<file path="src/rtl/truth_table_sweeper.sv">
// Sweeps {a,b,c,d} through all 16 vectors, samples f, and checks it against GOLDEN.
// Optional TT_STOP_ON_ERR_EN: end the sweep at the first mismatching sample.
module truth_table_sweeper #(
   parameter int unsigned SETTLE = 1,
   parameter logic [15:0] GOLDEN = 16'h0DD0
) (
   input  logic        clk,
   input  logic        rst,
   input  logic        start,
   output logic        a,
   output logic        b,
   output logic        c,
   output logic        d,
   input  logic        f,
   output logic        busy,
   output logic        done,
   output logic        pass,
   output logic [15:0] tt,
   output logic [4:0]  err_count
);

   if (SETTLE < 1 || SETTLE > 15) begin : g_bad_settle
      $error("truth_table_sweeper: SETTLE must be in 1..15");
   end

   typedef enum logic [1:0] {
      S_IDLE,
      S_SETTLE,
      S_SAMPLE
   } state_t;

   localparam logic [3:0] CNT_LOAD = 4'(SETTLE - 1);

   state_t      r_state;
   state_t      w_next;
   logic [3:0]  r_vec;
   logic [3:0]  r_cnt;
   logic        r_busy;
   logic        r_done;
   logic        r_pass;
   logic [15:0] r_tt;
   logic [4:0]  r_err;
   logic        w_mis;
   logic        w_last;
   logic [4:0]  w_err_nxt;

   assign w_mis     = f ^ GOLDEN[r_vec];
   assign w_err_nxt = r_err + 5'(w_mis);

`ifdef TT_STOP_ON_ERR_EN
   assign w_last = (r_vec == 4'hF) | w_mis;
`else
   assign w_last = (r_vec == 4'hF);
`endif

   always_ff @(posedge clk) begin
      if (rst) r_state <= S_IDLE;
      else     r_state <= w_next;
   end

   always_comb begin
      w_next = r_state;
      unique case (r_state)
         S_IDLE:   if (start) w_next = S_SETTLE;
         S_SETTLE: if (r_cnt == 4'd0) w_next = S_SAMPLE;
         S_SAMPLE: w_next = w_last ? S_IDLE : S_SETTLE;
         default:  w_next = S_IDLE;
      endcase
   end

   // Datapath follows the state register; start is only seen in IDLE.
   always_ff @(posedge clk) begin
      if (rst) begin
         r_vec  <= '0;
         r_cnt  <= '0;
         r_busy <= 1'b0;
         r_done <= 1'b0;
         r_pass <= 1'b0;
         r_tt   <= '0;
         r_err  <= '0;
      end else begin
         r_done <= 1'b0;
         unique case (r_state)
            S_IDLE: begin
               if (start) begin
                  r_vec  <= '0;
                  r_cnt  <= CNT_LOAD;
                  r_tt   <= '0;
                  r_err  <= '0;
                  r_pass <= 1'b0;
                  r_busy <= 1'b1;
               end
            end
            S_SETTLE: begin
               if (r_cnt != 4'd0) r_cnt <= r_cnt - 4'd1;
            end
            S_SAMPLE: begin
               r_tt[r_vec] <= f;
               r_err       <= w_err_nxt;
               if (w_last) begin
                  r_done <= 1'b1;
                  r_busy <= 1'b0;
                  r_vec  <= '0;
                  r_pass <= (w_err_nxt == 5'd0);
               end else begin
                  r_vec <= r_vec + 4'd1;
                  r_cnt <= CNT_LOAD;
               end
            end
            default: ;
         endcase
      end
   end

   assign {a, b, c, d} = r_vec;
   assign busy         = r_busy;
   assign done         = r_done;
   assign pass         = r_pass;
   assign tt           = r_tt;
   assign err_count    = r_err;

endmodule

</file>
<file path="config.mk">
export PLATFORM = asap7
export DESIGN_NAME = truth_table_sweeper
export DESIGN_NICKNAME = d
export VERILOG_FILES = /design/src/rtl/truth_table_sweeper.sv
export SDC_FILE = /design/constraint.sdc
export NUM_CORES = 1
export LEC_CHECK = 0
export BUFFER_PORTS_ARGS = -buffer_cell BUFx3_ASAP7_75t_R
export CAP_MARGIN = 20
export CORE_MARGIN = 0.75
export CORE_UTILIZATION = 25
export CORNER = TC
export DETAILED_ROUTE_END_ITERATION = 7
export HOLD_SLACK_MARGIN = 3.0
export PLACE_DENSITY_LB_ADDON = 0.1
export SETUP_SLACK_MARGIN = 15.0
export SLEW_MARGIN = 15
export SYNTH_ARGS = -nofsm -noshare
export SYNTH_HDL_FRONTEND = slang
export SYNTH_SLANG_ARGS = --single-unit
</file>
<file path="constraint.sdc">
# times in ps, capacitances in fF
create_clock -name clk -period 552 [get_ports clk]
set_input_delay 55.2 -clock clk [delete_from_list [all_inputs] [get_ports clk]]
set_output_delay 55.2 -clock clk [all_outputs]
set_load 2 [all_outputs]
</file>
==> results.json, run 1 <==
{
  "period_needed_ps": 300,
  "synth_top_area_share_pct": 36.6,
  "crit_type": "flip-flop to flip-flop",
  "clk_latency_ps": 53,
  "synthDistinctLibCells": 30,
  "syn_nets": 226,
  "ir_drop_uv": 1140,
  "synth.most_common_cell": "DFFHQNx1",
  "hold_viol_final": 0,
  "fin_util_pct": 29.6,
  "setup_viol": 0,
  "via_per_inst": 6.57,
  "placed_area_um2": 31.6,
  "gp_congestion": 0.541,
  "clk_pin_slew_ps": 30,
  "hold_buffers": 0,
  "root_buffer": "BUFx2",
  "netlist_instances": 222,
  "cts_htree_levels": 2,
  "power.density_mw_per_mm2": 4000,
  "initial_core_util_pct": 25.8,
  "fp.dieW_um": 12.1,
  "clock_skew_ps": 4.94,
  "core-area_um2": 108,
  "seq_area_frac_synth_pct": 36.6,
  "drt_first_pass_iters": 4,
  "cp_max_fo": 17,
  "ff2ff_setup_slack_ps": 252,
  "final_nets": 250,
  "status": "finished clean",
  "wl_um": 601,
  "fmax_ghz": 3.33,
  "worstSetupEndpointType": "flip-flop",
  "gr-total-overflow": 0,
  "die-area_um2": 145,
  "synth-main-ff-cell": "DFFHQNx1",
  "startpoint_type": "flip-flop",
  "cts_setup_buffers": 0,
  "fin_area_um2": 32.0,
  "drtAntennaViolNets": 0,
  "ctsResizeCount": 0,
  "drtIter0Drc": 48,
  "grt_start_max_net_pins": 27,
  "wl_per_cell_um": 1.87,
  "max_slew_margin_pct": 43.8,
  "drv_cap": 0,
  "numCtsBuffers": 5,
  "hp-class": "input port to flip-flop",
  "die_h_um": 12.1,
  "cts_tree": "built",
  "synth_warnings": 1,
  "setup_tns_ps": 0,
  "antenna_cells": 0,
  "finalPower_mw": 0.128,
  "track_usage_pct": 5.10,
  "port_buffers": 31,
  "fin_crit_sh_pct": 54.4,
  "place_hpwl_um": 428,
  "num_io_pins": 32,
  "grt_pass1_vias": 1875,
  "ctsLongestPathBuffers": 2,
  "worst_pin_slew_ps": 180,
  "avgSynthCellArea_um2": 0.126,
  "via_count": 2109,
  "fillCellCount": 531,
  "grt_first_pass_wirelength_um": 939,
  "worstPathArrival_ps": 352,
  "synth_area_um2": 27.9,
  "cts_sinks": 35,
  "rsz0062_at_grt": "no",
  "drive_gt1_share_pct": 34.7,
  "synth-seq-cells": 35,
  "drv_slew": 0,
  "yosys.area.top_type": "DFFHQNx1",
  "required_ps": 603,
  "drc": 0,
  "yosys-top-cells-count": "DFFHQNx1 (35), INVx1 (34), AND3x1 (23), OA21x2 (21), AOI211x1 (12)",
  "syn2layout_area_growth_pct": 14.9,
  "leakagePower_nw": 30.4,
  "rows": 38,
  "synthArstFlopShare_pct": 0,
  "synth_area_leaders": "DFFHQNx1 (37%), OA21x2 (7.7%), AOI211x1 (7.5%)"
}
[where the power goes]
| group | total (mW) | internal [mW] | switching, mW |
|---|---|---|---|
| logic | 0.0154 | 0.00534 | 0.0101 |
| clock network | 0.0348 | 0.0111 | 0.0238 |
| registers | 0.0779 | 0.0759 | 0.00200 |
| total | 0.128 | 0.0922 | 0.0359 |
[through the flow]
step | setup slack, ps | hold slack [ps] | std cells
2_1_floorplan | 314 | 67.7 | 222
3_3_place_gp | 259 | 63.9 | 315
3_5_place_dp | 256 | 64.9 | 315
4_1_cts | 254 | 23.7 | 321
5_1_grt | 244 | 22.7 | 321
6_report | 252 | 26.3 | 321
[flip-flops by register name, indices dropped and copies added (netlist names), named ones only]
register and flops:
done 1, r_state 2, r_cnt 4, err_count 5, tt 16, pass 1, busy 1, r_vec 4
[worst paths after layout]
kind / startpoint / to / cells after the start
worst max-delay path: r_state[0] / r_cnt[2] / 4
worst min-delay path: rst / tt[15] / 2
worst max register to register: r_state[0] / r_cnt[2] / 4
worst min register to register: tt[15] / tt[15] / 3
[cells by family after synthesis]
group                  share of synthesized area (%)
buffers and inverters                           9.88
AND/OR/NAND/NOR                                 23.6
XOR/XNOR                                        1.15
flip-flops                                      36.6
AO/OA/AOI/OAI                                   28.7
[critical path: stages, from the launching register on]
cell	delay (ps)
DFFHQNx1	108
INVx1	56
OR3x2	59
OA211x2	44
AO221x1	30
[cell usage in the layout (no fill, tap or decap)]
cell	synthesis	routed
AO33x2	1	1
NAND3x1	1	1
AOI211x1	12	12
OA21x2	21	21
NOR2x1	8	8
INVx2	1	1
XOR2x2	1	1
NAND2x1	6	6
XNOR2x2	1	1
AO21x1	4	4
OR5x1	2	2
BUFx2	9	6
INVx1	34	34
OAI21x1	5	5
DFFHQNx1	35	35
OR3x2	1	1
OR2x2	3	3
BUFx3	2	31
AO32x1	3	3
AND3x1	23	23
AND2x2	9	9
AND4x1	6	6
AOI21x1	5	5
OR3x1	6	6
NOR3x1	1	1
AO221x1	4	4
OA211x2	10	10
OR4x1	5	5
[metal layers]
layer | vias up | GRT usage (%) | wire, µm
M5 | 0 | 1.63 | 17
M2 | 1150 | 11.8 | 265
M6 | 0 | 0 | 0
M4 | 28 | 1.96 | 35
M7 | - | 0 | 0
M1 | 826 | - | -
M3 | 105 | 9.56 | 282
[final cells by class]
| type | instances | area [µm²] | share of cell area (%) |
|---|---|---|---|
| well taps | 76 | 2.22 | 6.92 |
| clock buffers | 6 | 0.437 | 1.37 |
| flip-flops and latches | 35 | 10.2 | 31.9 |
| multi-input cells | 138 | 14.9 | 46.6 |
| inverters | 35 | 1.55 | 4.82 |
| repair buffers | 31 | 2.71 | 8.47 |
(Power assumes the default switching activity.)
==> inputs of run 2 (changes only) <==
clock period = 241 ps   (was 552 ps; I/O delays follow)
==> run 2 against run 1 <==
Against the previous run:
- worst hold slack worse by 13 ps
- clock power is 130% higher
- final cell count is 6.9% higher
- die area stayed put
- worst setup slack worse by 240 ps
- largest power group unchanged
- highest routed layer unchanged
==> results.json, run 2 (synthesized netlist as in run 1, its figures left out) <==
{
  "period_needed_ps": 226,
  "drv_cap": 0,
  "clk_latency_ps": 52,
  "drc": 0,
  "numCtsBuffers": 5,
  "rsz0062_at_grt": "yes",
  "via_count": 2138,
  "die_h_um": 12.1,
  "num_io_pins": 32,
  "drtIter0Drc": 74,
  "clock_skew_ps": 4.04,
  "rows": 38,
  "root_buffer": "BUFx2",
  "dp.cells": 335,
  "port_buffers": 31,
  "wl_per_cell_um": 1.85,
  "critPathBufInv": 0,
  "fmax_ghz": 4.42,
  "ir_drop_uv": 2240,
  "worstPathArrival_ps": 279,
  "finalPower_mw": 0.300,
  "cp_max_fo": 6,
  "via_per_inst": 6.23,
  "core-area_um2": 108,
  "worstSetupEndpointType": "flip-flop",
  "slowest_stage": "DFFHQNx1",
  "status": "finished clean",
  "crit_type": "flip-flop to flip-flop",
  "seqCellArea_um2": 10.2,
  "final_cell_mix": "BUFx3 (51), DFFHQNx1 (35), INVx1 (34)",
  "hold_viol_final": 0,
  "syn2layout_area_growth_pct": 22.2,
  "drt_first_pass_iters": 4,
  "setup_tns_ps": 0,
  "leakagePower_nw": 34.5,
  "final_nets": 272,
  "setup_viol": 0,
  "track_usage_pct": 5.38,
  "grt_start_max_net_pins": 15,
  "drtAntennaViolNets": 0,
  "startpoint_type": "flip-flop",
  "worst_pin_slew_ps": 65.1,
  "drv_slew": 0,
  "gp_congestion": 0.561,
  "grt_first_pass_wirelength_um": 999,
  "initial_core_util_pct": 25.8,
  "setup_slack_ps": 14.9,
  "slowest_delay_ps": 67,
  "drive_gt1_share_pct": 41.6,
  "gr-total-overflow": 0,
  "power.density_mw_per_mm2": 8810,
  "final_common_cell": "BUFx3",
  "fp.dieW_um": 12.1,
  "hold_slack_ps": 13.6,
  "fin_cells": 343,
  "antenna_cells": 0,
  "hp-class": "input port to flip-flop",
  "die-area_um2": 145,
  "path_cells": "OR4x1 > OR3x2 > OA211x2 > AO221x1",
  "cts_htree_levels": 2,
  "place_hpwl_um": 481,
  "multi_input_area_um2": 15.0,
  "clk_pin_slew_ps": 32,
  "cts_sinks": 35,
  "wl_um": 633,
  "place_worst_setup_slack_ps": 14.8,
  "grt_pass1_vias": 2023,
  "fillCellCount": 526,
  "required_ps": 294,
  "fin_crit_sh_pct": 93.8,
  "crit_family": "simple AND/OR/NAND/NOR gates",
  "largest_reg_flops": 16,
  "cts_tree": "built",
  "ctsLongestPathBuffers": 2,
  "max_slew_margin_pct": 79.7
}
run 2: power breakdown:
part	internal [mW]	leakage [nW]	total (mW)	switching (mW)
logic	0.0172	26.4	0.0448	0.0276
registers	0.174	7.68	0.175	0.00145
clock network	0.0254	0.409	0.0802	0.0548
run 2: worst reg2reg max path, delay by kind of cell, from the launching register on:
family           cells  stage delay [ps]
AO/OA/AOI/OAI        2               72
flip-flops           1               67
AND/OR/NAND/NOR      2               89
run 2: area by class of cell:
class                      instances  area share [%]
timing repair buffer              53            13.7
inverter                          35            4.58
sequential                        35            30.0
multi-input combinational        138            43.9
clock buffer                       6            1.28
tap                               76            6.50
run 2: path summary, 6_finish.rpt:
kind / slack, ps / from / cells after the start / to
setup reg to reg: 15 / r_vec[2] / 4 / r_cnt[2]
setup / recovery: 15 / r_vec[2] / 4 / r_cnt[2]
hold / removal: 14 / rst / 3 / tt[15]
hold reg to reg: 64 / tt[15] / 3 / tt[15]
run 2: stage by stage:
| stage | cell area (µm²) | utilization [%] |
|---|---|---|
| after floorplan | 28.0 | - |
| after global placement | 33.4 | 31.0 |
| after detailed placement | 33.4 | 31.0 |
| after CTS | 34.0 | 31.5 |
| after global routing | 34.1 | 31.5 |
| final | 34.1 | 31.5 |
run 2: layer usage:
layer  track usage (%)  vias up  wire (µm)
M2                11.6     1142        256
M4                1.79       27         37
M7                   0        -          0
M6                   0        0          0
M3                11.1       99        323
M5                1.52        0         16
M1                   -      870          -
run 2: timing repair:
action                                  CTS  global route
setup buffers                             1             0
resized for setup                         0             2
endpoints found under the setup margin    1            11
hold buffers                              1             0
hold endpoints to repair                  8             0
pin swaps                                 2             1
gates cloned                              0             0
